===== config.mk =====
export PLATFORM = asap7
export DESIGN_NAME = edge_frame_writer_flat
export DESIGN_NICKNAME = d
export VERILOG_FILES = /design/src/rtl/edge_frame_writer_if.sv /design/src/rtl/edge_frame_writer.sv /design/src/flat_wrapper.sv
export SDC_FILE = /design/constraint.sdc
export NUM_CORES = 1
export LEC_CHECK = 0
export BUFFER_PORTS_ARGS = -buffer_cell BUFx2_ASAP7_75t_R
export CAP_MARGIN = 10
export CORE_ASPECT_RATIO = 0.9
export CORE_UTILIZATION = 60
export CORNER = WC
export CTS_CLUSTER_DIAMETER = 40
export DETAILED_ROUTE_END_ITERATION = 8
export GPL_ROUTABILITY_DRIVEN = 0
export PLACE_DENSITY = 0.79
export SLEW_MARGIN = 20
export SYNTH_ARGS = -nofsm -noshare
export SYNTH_HDL_FRONTEND = slang
export SYNTH_SLANG_ARGS = --single-unit
export TNS_END_PERCENT = 10

===== constraint.sdc =====
# times in ps, capacitances in fF
create_clock -name clk -period 1000 [get_ports clk]
set_input_delay 100 -clock clk [delete_from_list [all_inputs] [get_ports clk]]
set_output_delay 100 -clock clk [all_outputs]
set_load 1 [all_outputs]

===== src/rtl/edge_frame_writer_if.sv =====
// edge_frame_writer_if: frame-buffer write port (valid/ready handshake, address, data)
interface edge_frame_writer_if #(
  parameter int ADDR_W = 19
);
  logic              valid;
  logic              ready;
  logic [ADDR_W-1:0] addr;
  logic [3:0]        data;
  modport master (output valid, addr, data, input ready);
  modport slave  (input valid, addr, data, output ready);
endinterface


===== src/rtl/edge_frame_writer.sv =====
// edge_frame_writer: realigns Sobel edge pixels to window-centre addresses, zeroes borders, buffers and drains writes; EDGE_WR_THRESH_EN enables binarisation
module edge_frame_writer #(
  parameter int IMG_W      = 640,
  parameter int IMG_H      = 480,
  parameter int ADDR_W     = 19,
  parameter int FIFO_DEPTH = 8,
  parameter int THRESH     = 4
) (
  input  logic                       clk,
  input  logic                       rst,
  input  logic                       frame_start_i,
  input  logic [3:0]                 pix_data_i,
  input  logic                       pix_valid_i,
  edge_frame_writer_if.master        wr,
  output logic                       frame_done_o,
  output logic                       busy_o,
  output logic                       overflow_o,
  output logic                       stray_o
);
  localparam logic [1:0] IDLE  = 2'd0;
  localparam logic [1:0] RUN   = 2'd1;
  localparam logic [1:0] FLUSH = 2'd2;
  localparam logic [1:0] DRAIN = 2'd3;
  localparam int PW = $clog2(FIFO_DEPTH);
  localparam logic [ADDR_W-1:0] OFF     = ADDR_W'(IMG_W + 1);
  localparam logic [ADDR_W-1:0] LAST    = ADDR_W'(IMG_W * IMG_H - 1);
  localparam logic [ADDR_W-1:0] COL_MAX = ADDR_W'(IMG_W - 1);
  localparam logic [ADDR_W-1:0] ROW_MAX = ADDR_W'(IMG_H - 1);
  localparam logic [PW:0]       DEPTH   = (PW + 1)'(FIFO_DEPTH);

  logic [1:0]        state_q, state_d;
  logic [ADDR_W-1:0] k_q, k_d;
  logic [ADDR_W-1:0] a_q, a_d;
  logic [ADDR_W-1:0] row_q, row_d;
  logic [ADDR_W-1:0] col_q, col_d;
  logic [PW:0]       wp_q, wp_d, rp_q, rp_d;
  logic              done_q, done_d, ovf_q, ovf_d, stray_q, stray_d;
  logic [ADDR_W-1:0] fa [FIFO_DEPTH];
  logic [3:0]        fd [FIFO_DEPTH];
  logic              empty, full, pop, pix_run, primed, adv, push, border;
  logic [3:0]        shaped, push_data;

  assign empty   = wp_q == rp_q;
  assign full    = (wp_q - rp_q) == DEPTH;
  assign pop     = !empty && wr.ready;
  assign pix_run = state_q == RUN && pix_valid_i;
  assign primed  = k_q >= OFF;
  // an address is consumed by every primed RUN pixel (even if dropped) and by each non-stalled flush slot
  assign adv     = (pix_run && primed) || (state_q == FLUSH && !full);
  assign push    = adv && !full;
  assign border  = row_q == '0 || row_q == ROW_MAX || col_q == '0 || col_q == COL_MAX;
`ifdef EDGE_WR_THRESH_EN
  assign shaped  = pix_data_i >= 4'(THRESH) ? 4'hF : 4'h0;
`else
  assign shaped  = pix_data_i;
`endif
  assign push_data = (border || state_q != RUN) ? 4'h0 : shaped;

  assign wr.valid     = !empty;
  assign wr.addr      = empty ? '0 : fa[rp_q[PW-1:0]];
  assign wr.data      = empty ? 4'h0 : fd[rp_q[PW-1:0]];
  assign busy_o       = state_q != IDLE;
  assign frame_done_o = done_q;
  assign overflow_o   = ovf_q;
  assign stray_o      = stray_q;

  // frame sequencing and centre-address tracking
  always_comb begin
    state_d = state_q;
    k_d     = pix_run ? k_q + ADDR_W'(1) : k_q;
    a_d     = adv ? a_q + ADDR_W'(1) : a_q;
    col_d   = adv ? (col_q == COL_MAX ? '0 : col_q + ADDR_W'(1)) : col_q;
    row_d   = adv && col_q == COL_MAX ? row_q + ADDR_W'(1) : row_q;
    if (state_q == IDLE && frame_start_i) begin
      state_d = RUN;
      k_d     = '0;
      a_d     = '0;
      row_d   = '0;
      col_d   = '0;
    end
    if (pix_run && k_q == LAST) state_d = FLUSH;
    if (state_q == FLUSH && !full && a_q == LAST) state_d = DRAIN;
    if (state_q == DRAIN && empty) state_d = IDLE;
  end

  // FIFO pointers and status flags
  always_comb begin
    wp_d    = wp_q + (PW + 1)'(push);
    rp_d    = rp_q + (PW + 1)'(pop);
    done_d  = state_q == DRAIN && empty;
    ovf_d   = ovf_q || (pix_run && primed && full);
    stray_d = stray_q || (pix_valid_i && state_q != RUN);
  end

  // state registers
  always_ff @(posedge clk or posedge rst) begin
    if (rst) begin
      state_q <= IDLE;
      k_q     <= '0;
      a_q     <= '0;
      row_q   <= '0;
      col_q   <= '0;
      wp_q    <= '0;
      rp_q    <= '0;
      done_q  <= 1'b0;
      ovf_q   <= 1'b0;
      stray_q <= 1'b0;
    end else begin
      state_q <= state_d;
      k_q     <= k_d;
      a_q     <= a_d;
      row_q   <= row_d;
      col_q   <= col_d;
      wp_q    <= wp_d;
      rp_q    <= rp_d;
      done_q  <= done_d;
      ovf_q   <= ovf_d;
      stray_q <= stray_d;
    end
  end

  // FIFO storage; contents are only visible while the pointers say non-empty
  always_ff @(posedge clk) begin
    if (push) begin
      fa[wp_q[PW-1:0]] <= a_q;
      fd[wp_q[PW-1:0]] <= push_data;
    end
  end
endmodule


===== src/flat_wrapper.sv =====
// flat-port wrapper written by rule: the top's interface ports become plain ports
module edge_frame_writer_flat 
#(
  parameter int IMG_W      = 640,
  parameter int IMG_H      = 480,
  parameter int ADDR_W     = 19,
  parameter int FIFO_DEPTH = 8,
  parameter int THRESH     = 4
)
  (clk, rst, frame_start_i, pix_data_i, pix_valid_i, frame_done_o, busy_o, overflow_o, stray_o, wr_valid, wr_addr, wr_data, wr_ready);
  edge_frame_writer_if #(.ADDR_W(ADDR_W)) wr_i ();
  input  logic clk;
  input  logic rst;
  input  logic frame_start_i;
  input  logic [3:0] pix_data_i;
  input  logic pix_valid_i;
  output logic frame_done_o;
  output logic busy_o;
  output logic overflow_o;
  output logic stray_o;
  output wire logic [$bits(wr_i.valid)-1:0] wr_valid;
  output wire logic [$bits(wr_i.addr)-1:0] wr_addr;
  output wire logic [$bits(wr_i.data)-1:0] wr_data;
  input wire logic [$bits(wr_i.ready)-1:0] wr_ready;
  assign wr_valid = wr_i.valid;
  assign wr_addr = wr_i.addr;
  assign wr_data = wr_i.data;
  assign wr_i.ready = wr_ready;
  edge_frame_writer #(.IMG_W(IMG_W), .IMG_H(IMG_H), .ADDR_W(ADDR_W), .FIFO_DEPTH(FIFO_DEPTH), .THRESH(THRESH)) u_core (.clk(clk), .rst(rst), .frame_start_i(frame_start_i), .pix_data_i(pix_data_i), .pix_valid_i(pix_valid_i), .wr(wr_i), .frame_done_o(frame_done_o), .busy_o(busy_o), .overflow_o(overflow_o), .stray_o(stray_o));
endmodule

==> results of run 1 <==
[layout make-up]
cell class | instances | area, um2
clock buffers | 59 | 8.238
clock inverters | 2 | 0.1166
fillers | 1682 | 123.7
inverters | 128 | 5.657
multi-input cells | 978 | 98.09
flip-flops and latches | 273 | 87.39
well taps | 128 | 3.732
tie cells | 89 | 3.893
repair buffers | 63 | 5.088
[sequential cells by signal, indices dropped and copies added (netlist names), 2 cells and up]
| name | cells |
|---|---|
| u_core.fd | 32 |
| u_core.rp_q | 4 |
| u_core.a_q | 19 |
| u_core.k_q | 19 |
| u_core.col_q | 19 |
| u_core.row_q | 19 |
| u_core.fa | 152 |
| u_core.wp_q | 4 |
| u_core.state_q | 2 |
[where the power goes]
group	internal, mW	total [mW]	switching (mW)
clock network	0.117	0.207	0.0891
logic	0.322	0.608	0.285
registers	0.407	0.486	0.0785
total	0.846	1.30	0.452
[placed cells by master (no fill, tap or decap), types with 3 or more instances in the layout]
cell | synthesis | layout
AND3x1 | 54 | 54
XOR2x2 | 19 | 19
AOI211x1 | 3 | 3
DFFHQNx1 | 184 | 184
AO21x1 | 91 | 91
OA211x2 | 120 | 120
AOI21x1 | 84 | 84
BUFx2 | 118 | 69
OR2x2 | 23 | 23
AND4x1 | 13 | 13
BUFx4f | 3 | 7
INVx1 | 127 | 127
AND5x1 | 6 | 6
OR4x1 | 19 | 19
OR3x1 | 68 | 68
OAI21x1 | 41 | 41
NAND2x1 | 169 | 169
BUFx3 | 23 | 4
BUFx8 | 0 | 31
TIEHIx1 | 1 | 89
XNOR2x2 | 8 | 8
OR5x1 | 12 | 12
BUFx4 | 0 | 5
AO211x2 | 4 | 4
NOR2x1 | 53 | 53
DFFASRHQNx1 | 89 | 89
AND2x2 | 101 | 101
OA21x2 | 84 | 84
[synth_stat cells, types with 8 or more instances]
cell type,instances,area share
BUFx3,23,0.0098
XOR2x2,19,0.015
INVx1,127,0.027
DFFHQNx1,184,0.26
OAI21x1,41,0.023
AOI21x1,84,0.048
NAND2x1,169,0.072
OR4x1,19,0.0095
AND2x2,101,0.043
OA21x2,84,0.042
AND4x1,13,0.0065
NOR2x1,53,0.023
OA211x2,120,0.068
BUFx2,118,0.042
AND3x1,54,0.023
OR3x1,68,0.029
XNOR2x2,8,0.0063
DFFASRHQNx1,89,0.16
BUFx6f,13,0.0092
OR2x2,23,0.0098
AO21x1,91,0.039
OR5x1,12,0.0068
[cells by family (layout without fill, tap and decap cells)]
family / count (synthesis) / after routing
buffers and inverters: 289 / 252
xor gates and xnor gates: 29 / 29
other: 1 / 89
DFF: 273 / 273
AOI/OAI and AO/OA: 428 / 428
and+or+nand+nor: 521 / 521
[tightest hold or removal path, delay by kind of cell]
kind            cells  cell delay (ps)
simple gates        1               22
compound gates      1               26
buf+inv             1               26
[per-stage QoR]
| step | worst slack, ps | power, mW | cells |
|---|---|---|---|
| finish | 140.8 | 1.300 | 1720 |
| global route | 112.6 | 1.346 | 1720 |
| CTS | 154.7 | 1.299 | 1718 |
| detailed placement | 261.1 | 1.097 | 1655 |
| global placement | 267.5 | 1.087 | 1651 |
| floorplan | 461.2 | 1.059 | 1629 |
[path summary, 6_finish.rpt]
kind,to,startpoint,depth (start not counted),slack [ps]
max in group asynchronous,u_core.k_q[3],rst,3,767
min in group asynchronous,u_core.a_q[0],rst,2,20
hold reg to reg,u_core.fa[6][9],u_core.fa[6][9],1,79
hold / removal,u_core.fd[5][2],pix_data_i[2],3,14
setup / recovery,wr_addr[2],u_core.rp_q[0],7,141
setup reg to reg,u_core.fa[1][8],u_core.rp_q[1],7,238
[routing by layer]
layer | part of all wire | GRT usage | vias to the layer above
M3 | 0.49 | 0.2131 | 763
M5 | 0.015 | 0.01505 | 0
M1 | - | - | 5118
M6 | 0 | 0 | 0
M2 | 0.39 | 0.2760 | 7496
M4 | 0.11 | 0.02319 | 73
M7 | 0 | 0 | -
[what timing repair did]
action	CTS	global route
hold endpoints to repair	2	0
gates resized for setup	0	0
hold buffers	2	0
==> results by group, run 1 <==
Global route
  • GR Util All Layers: 0.1080
  • First-pass GRT wire length: between 6000 and 7000 um
  • Vias in the first global route: ~12000
  • Largest net degree at the start of global routing: 95
  • GRT overflow: 0

Clocking
  • Post-CTS setup buffers: 0
  • # H-tree levels: 2
  • Clock Root Buffer: BUFx4
  • Max clock buf depth: 3
  • Num Clock Sinks: 273
  • CTS tree: done
  • Total CTS buffers: 35
  • Clock network latency to the later pin of the worst-skew pair: 139 ps
  • Clock slew at reported path FFs: 24 ps

Synth
  • Netlist Area Pre-Place: 205.1 um2
  • Post-synthesis cell count: 1541
  • Yosys cell types: 33
  • Syn avg cell area: 0.1331 um2
  • Post-synthesis simple-gate area fraction: 0.2279
  • Post-synthesis adder-cell area fraction: 0
  • Sequential share of the synthesized area: 0.4262
  • Async SR Flop Fraction: 0.3260
  • Top FF cell, synth: DFFHQNx1
  • Flops & latches, synth: 273
  • Largest family of logic cells by synthesized area: simple AND/OR/NAND/NOR gates
  • XOR/XNOR Fraction of Synth Area: 0.02282
  • YS warnings: 1
  • Area fraction in compound gates after synthesis: 0.2277

Critical path
  • Startpoint types: flip-flop
  • CP max FO: 82
  • CP Buf/Inv Count: 3
  • Crit path largest cell delay: 121 ps
  • Crit end category: primary output
  • Critical path data arrival time: 759 ps
  • Critical Path RT: 900 ps
  • Crit-path leading delay family: buffers and inverters
  • Cells along the critical path: BUFx5 > BUFx5 > NAND2x1 > OA211x2 > OR3x1 > OA211x2 > BUFx2
  • Slowest-stage cell, CP: BUFx5
  • Setup Crit Path Kind: flip-flop to primary output

Place
  • Placed Area: approximately 200 um2
  • Count of port buffers added during placement: 36
  • Detailed placement HPWL: 2444 um

Floorplan
  • Die Ht: 19.54 um
  • Core Area: 335.9 um2
  • Initial core utilization: 0.6104
  • Cell Rows: 64
  • DIE AREA: 419.8 um2
  • Ports: 37
  • Die extent in x: 21.49 um

Timing
  • Final setup violation count: 0
  • RSZ-0062 raised after global routing: no
  • Worst Skew: 13.36 ps
  • Minimum clock period: 859.2 ps
  • Crit share post-route: 0.8592
  • Worst slew margin: 0.2360
  • Max Slew Vio Count: 0
  • Final hold violations: 0
  • Worst slew pin tran: 244.5 ps
  • Final hold slack: 14.43 ps
  • Setup TNS: 0 ps
  • Maximum clock rate: 1164 MHz

Route
  • Routed Antenna Nets: 0
  • Routed WL per cell: 2.197 um
  • DR pass1 iterations: 4
  • M4 wire len: 406 um
  • Drt drc: 0
  • Vias: 13450
  • M2 WL: 1476 um
  • Post-Route WL: 3779 um
  • Vias per cell: 7.820
  • WL M3: approximately 1800 um
  • 1st-iter DRT viols: ~370

Finish
  • Layout area overhead: 3.491%
  • Number of antenna repair diodes: 0
  • Fin area: 212.2 um2
  • Final nets: 1577
  • Final core utilization: 0.6317
  • Layout cell share with drive strength beyond 1: 0.3046

Status
  • Status: finished, final reports clean

Pwr
  • LEAKAGE: 2334 nW
  • Cell Pwr Density: 6128 mW/mm2
  • Peak VDD IR: 0.002308 V

Job
  • # Max-Cap Violations: 0

Min path
  • Worst min path class: primary input to flip-flop
No activity file was read; power rests on OpenSTA's default activity.
==> inputs of run 2 (changes only) <==
PLACE_DENSITY = default   (was 0.79)
PLACE_DENSITY_LB_ADDON = 0.3   (was default)
==> run 2 against run 1 <==
Clock-buffer cell count is 1 lower. Cell area is 0.46% higher. Sequential power hardly changed. Utilization is 0.29 points higher. Critical endpoint is now wr_addr[5].
==> results by group, run 2 (same netlist as run 1, synthesis figures left out) <==
Critical path
  • R2R cell count: 7
  • Critical R2R Launch: u_core.state_q[1]
  • CP Buf/Inv Count: 5
  • Crit end category: primary output
  • Crit-path leading delay family: buffers and inverters
  • Setup Crit Path Kind: flip-flop to primary output
  • Critical Path RT: 900 ps
  • CP max FO: 38
  • R2r endpoint: u_core.fa[2][6]
  • Crit path largest cell delay: 124 ps
  • Startpoint types: flip-flop
  • Critical path data arrival time: 818 ps
  • Reg-to-reg setup timing slack: ~250 ps
  • Slowest-stage cell, CP: BUFx2
  • Cells along the critical path: BUFx2 > BUFx5 > BUFx16f > BUFx16f > NAND2x1 > OA211x2 > OR3x1 > OA211x2 > BUFx2

Timing
  • RSZ-0062 raised after global routing: no
  • Worst Skew: 11.88 ps
  • Worst slew margin: 0.2196
  • Minimum clock period: 918.4 ps
  • Worst slew pin tran: 249.7 ps
  • Final WS setup: around 80 ps
  • Final setup violation count: 0
  • Crit share post-route: 0.9184
  • Final hold violations: 0
  • Maximum clock rate: 1089 MHz
  • Setup TNS: 0 ps
  • Max Slew Vio Count: 0

Pwr
  • Clk pwr share: 0.152
  • Tot Pwr: 1.302 mW
  • Int Pwr: approximately 0.85 mW
  • Comb pwr share: 0.474
  • Switch Pwr: 0.4539 mW
  • Cell Pwr Density: between 6000 and 7000 mW/mm2
  • Peak VDD IR: 0.002047 V
  • LEAKAGE: 2365 nW
  • Sw Share: 0.3486
  • Sequential share of power: 0.374

Clocking
  • Clock Root Buffer: BUFx4
  • Post-CTS setup buffers: 0
  • Clock slew at reported path FFs: 22 ps
  • # H-tree levels: 2
  • Num Clock Sinks: 273
  • Clock network latency to the later pin of the worst-skew pair: 139 ps
  • Total CTS buffers: 35
  • CTS tree: done
  • Max clock buf depth: 3

Route
  • 1st-iter DRT viols: 318
  • Vias: between 10000 and 15000
  • Routed Antenna Nets: 0
  • Drt drc: 0
  • Routed WL per cell: 2.156 um
  • Vias per cell: 7.741
  • Post-Route WL: 3722 um
  • DR pass1 iterations: 4

Floorplan
  • Initial core utilization: 0.6104
  • Die extent in x: 21.49 um
  • DIE AREA: 419.8 um2
  • Cell Rows: 64
  • Core Area: about 340 um2
  • Die Ht: between 15 and 20 um
  • Ports: 37

Finish
  • Fin area: between 200 and 250 um2
  • Cell Count, Final, Fillers Out: about 1700
  • Layout area overhead: 3.968%
  • Final nets: 1582
  • Commonest non-fill, non-tap cell in the layout: DFFHQNx1
  • Multi-input logic area: 98.09 um2
  • Number of antenna repair diodes: 0
  • Fill cell count: 1729
  • Layout cell share with drive strength beyond 1: 0.3079
  • Register area: a little under 90 um2
  • Max reg flops: around 150
  • Most frequent cells in the layout: DFFHQNx1 (184), NAND2x1 (169), INVx1 (126)

Global route
  • GRT overflow: 0
  • First-pass GRT wire length: 5884 um
  • GR Util All Layers: 0.1054
  • Vias in the first global route: 11896
  • Largest net degree at the start of global routing: 103

Place
  • Pre-CTS setup slack: ~260 ps
  • Total placed cells including tap cells: about 1700
  • Count of port buffers added during placement: 36
  • Placed Area: 203.2 um2
  • Detailed placement HPWL: between 2000 and 2500 um

Job
  • # Max-Cap Violations: 0

Status
  • Status: finished, final reports clean

Min path
  • Worst min path class: primary input to async pin
==> run 2: cell types whose count changed in the layout (fill, tap and decap cells not counted), sizes merged <==
cell | before | now
BUF | 122 | 126
INV | 130 | 132
==> run 2: layout make-up <==
class / count / area share
clock inverter: 4 / 0.001368
clock buffer: 58 / 0.03625
tie: 89 / 0.01826
sequential: 273 / 0.4099
tap: 128 / 0.01751
inverter: 128 / 0.02654
timing repair buffer: 68 / 0.03002
multi-input combinational: 978 / 0.4601
==> run 2: worst max-delay path by stage <==
stage,startpoint,to,cells after the start
after global routing,u_core.rp_q[0],wr_addr[1],9
after global placement,u_core.state_q[1],u_core.fa[2][5],7
after detailed placement,u_core.state_q[1],u_core.fa[2][1],7
after floorplan,u_core.col_q[0],u_core.col_q[17],8
final,u_core.rp_q[0],wr_addr[5],9
after CTS,u_core.rp_q[0],wr_addr[12],7
==> run 2: power by group through the flow <==
stage                     Combinational (mW)  Clock (mW)  Sequential (mW)
after floorplan                        0.593           0            0.466
after global placement                 0.593           0            0.493
after detailed placement               0.603           0            0.494
after CTS                              0.605       0.200            0.486
after global routing                   0.645       0.209            0.492
final                                  0.617       0.198            0.487
==> run 2: stage by stage <==
| stage | util | hold WS (ps) |
|---|---|---|
| after floorplan | - | 76.69 |
| after global placement | 0.6038 | 78.35 |
| after detailed placement | 0.6050 | 79.52 |
| after CTS | 0.6293 | 9.923 |
| after global routing | 0.6346 | 4.042 |
| final | 0.6346 | 2.924 |
==> run 2: layer usage <==
layer | track usage | part of all wire | wire [um]
M2 | 0.2704 | 0.40 | 1494
M4 | 0.01835 | 0.091 | 338
M3 | 0.2087 | 0.49 | 1821
M6 | 0 | 0 | 0
M5 | 0.01735 | 0.018 | 67
M7 | 0 | 0 | 0
==> run 2: timing repair <==
item,in CTS,in global routing
endpoints found under the setup margin,0,0
gates resized for setup,0,0
endpoints found under the hold margin,2,0
hold buffers,2,0
==> inputs of run 3 (changes only) <==
CORE_ASPECT_RATIO = 0.5   (was 0.9)
==> run 3 against run 2 <==
Clock-buffer cell count fell by 38. Die area rose by 1.1%. Routed wire length increased by 4.0%. Global-route usage up 0.37 points. Total power decreased by 2.3%. Highest routed layer unchanged.
==> results by group, run 3 (same netlist as run 1, synthesis figures left out) <==
Status
  • Status: finished, final reports clean

Route
  • 1st-iter DRT viols: 362
  • M4 wire len: around 400 um
  • Routed WL per cell: 2.312 um
  • Routed Antenna Nets: 0
  • WL M3: between 1500 and 2000 um
  • Vias per cell: 8.021
  • Post-Route WL: 3872 um
  • M2 WL: 1479 um
  • Drt drc: 0
  • Vias: 13436
  • DR pass1 iterations: 4

Min path
  • Hold Crit Depth: 2
  • Worst min path class: primary input to flip-flop
  • Hold Path End: u_core.stray_o
  • Hold wc startpoint: pix_valid_i

Clocking
  • Post-CTS sizing: 0
  • Clock Root Buffer: BUFx8
  • Cts hold-fix bufs: 0
  • CTS tree: done
  • Max clock buf depth: 3
  • Post-CTS setup buffers: 0
  • Total CTS buffers: 15
  • Clock slew at reported path FFs: 26 ps
  • # H-tree levels: 1
  • Num Clock Sinks: 273
  • Clock network latency to the later pin of the worst-skew pair: approximately 120 ps

Critical path
  • R2R cell count: 7
  • R2r endpoint: u_core.fa[6][9]
  • Critical R2R Launch: u_core.state_q[1]
  • Reg-to-reg setup timing slack: 251 ps
  • Crit end category: primary output
  • Startpoint types: flip-flop
  • Critical path data arrival time: 804 ps
  • Critical Path RT: 900 ps
  • CP max FO: 56
  • Setup Crit Path Kind: flip-flop to primary output

Place
  • Count of port buffers added during placement: 36
  • Pre-CTS setup slack: 231.9 ps
  • Total placed cells including tap cells: 1645
  • Detailed placement HPWL: 2490 um
  • Placed Area: 202.8 um2

Pwr
  • Peak VDD IR: about 0.0025 V
  • Cell Pwr Density: 6077 mW/mm2
  • LEAKAGE: between 2000 and 2500 nW
  • Tot Pwr: around 1.3 mW

Timing
  • Maximum clock rate: approximately 1100 MHz
  • Final setup violation count: 0
  • Worst slew margin: 0.1257
  • Worst Skew: 14.26 ps
  • Max Slew Vio Count: 0
  • Final WS setup: roughly 96 ps
  • Final hold violations: 0
  • Final hold slack: 17.13 ps
  • Worst slew pin tran: about 280 ps
  • Setup TNS: 0 ps
  • Crit share post-route: 0.9038
  • Minimum clock period: 903.8 ps
  • RSZ-0062 raised after global routing: no

Job
  • # Max-Cap Violations: 0

Floorplan
  • Die extent in x: 28.14 um
  • Initial core utilization: 0.6066
  • Die Ht: about 15 um
  • Cell Rows: 48
  • DIE AREA: 424.2 um2
  • Core Area: 338.0 um2
  • Ports: 37

Finish
  • Number of antenna repair diodes: 0
  • Final core utilization: 0.6191
  • Most frequent cells in the layout: DFFHQNx1 (184), NAND2x1 (169), INVx1 (125)
  • Layout cell share with drive strength beyond 1: 0.2889
  • Commonest non-fill, non-tap cell in the layout: DFFHQNx1
  • Fin area: ~210 um2
  • Cell Count, Final, Fillers Out: approximately 1700
  • Max reg flops: 152
  • Final nets: 1554
  • Layout area overhead: 2.062%

Global route
  • GRT overflow: 0
  • Largest net degree at the start of global routing: 106
  • First-pass GRT wire length: 6129 um
  • GR Util All Layers: 0.1090
  • Vias in the first global route: 12142
[run 3: worst max-delay path by stage]
stage	slack, ps	depth (start not counted)	from	endpoint
6_report	96	7	u_core.rp_q[0]	wr_addr[7]
5_1_grt	73	7	u_core.rp_q[0]	wr_addr[7]
4_1_cts	95	7	u_core.rp_q[0]	wr_addr[7]
3_5_place_dp	232	7	u_core.rp_q[0]	wr_addr[7]
3_3_place_gp	247	7	u_core.rp_q[0]	wr_addr[7]
2_1_floorplan	461	8	u_core.col_q[0]	u_core.col_q[17]
[run 3: layer usage]
metal  share of wire  GRT usage
M3              0.50     0.2274
M4              0.11    0.01629
M6                 0          0
M7                 0          0
M2              0.38     0.2737
M5             0.013    0.01059
[run 3: area by class of cell]
cell class                 count  area [um2]
fill                        1730       128.7
multi-input combinational    978       98.09
sequential                   273       87.39
inverter                     128       5.672
clock buffer                  20       5.103
timing repair buffer          60       5.001
tie                           89       3.893
tap                          121       3.528
clock inverter                 6      0.5978
[run 3: critical path, stage by stage, from the launching register on]
cell and delay [ps]:
DFFASRHQNx1 180, BUFx5 119, BUFx2 132, NAND2x1 28
OA211x2 59, OR3x1 45, OA211x2 55, BUFx2 34
[run 3: where the power goes]
| part | internal [mW] | total [mW] | switching, mW |
|---|---|---|---|
| clock network | 0.0862 | 0.174 | 0.0875 |
| logic | 0.323 | 0.614 | 0.289 |
| registers | 0.406 | 0.484 | 0.0771 |
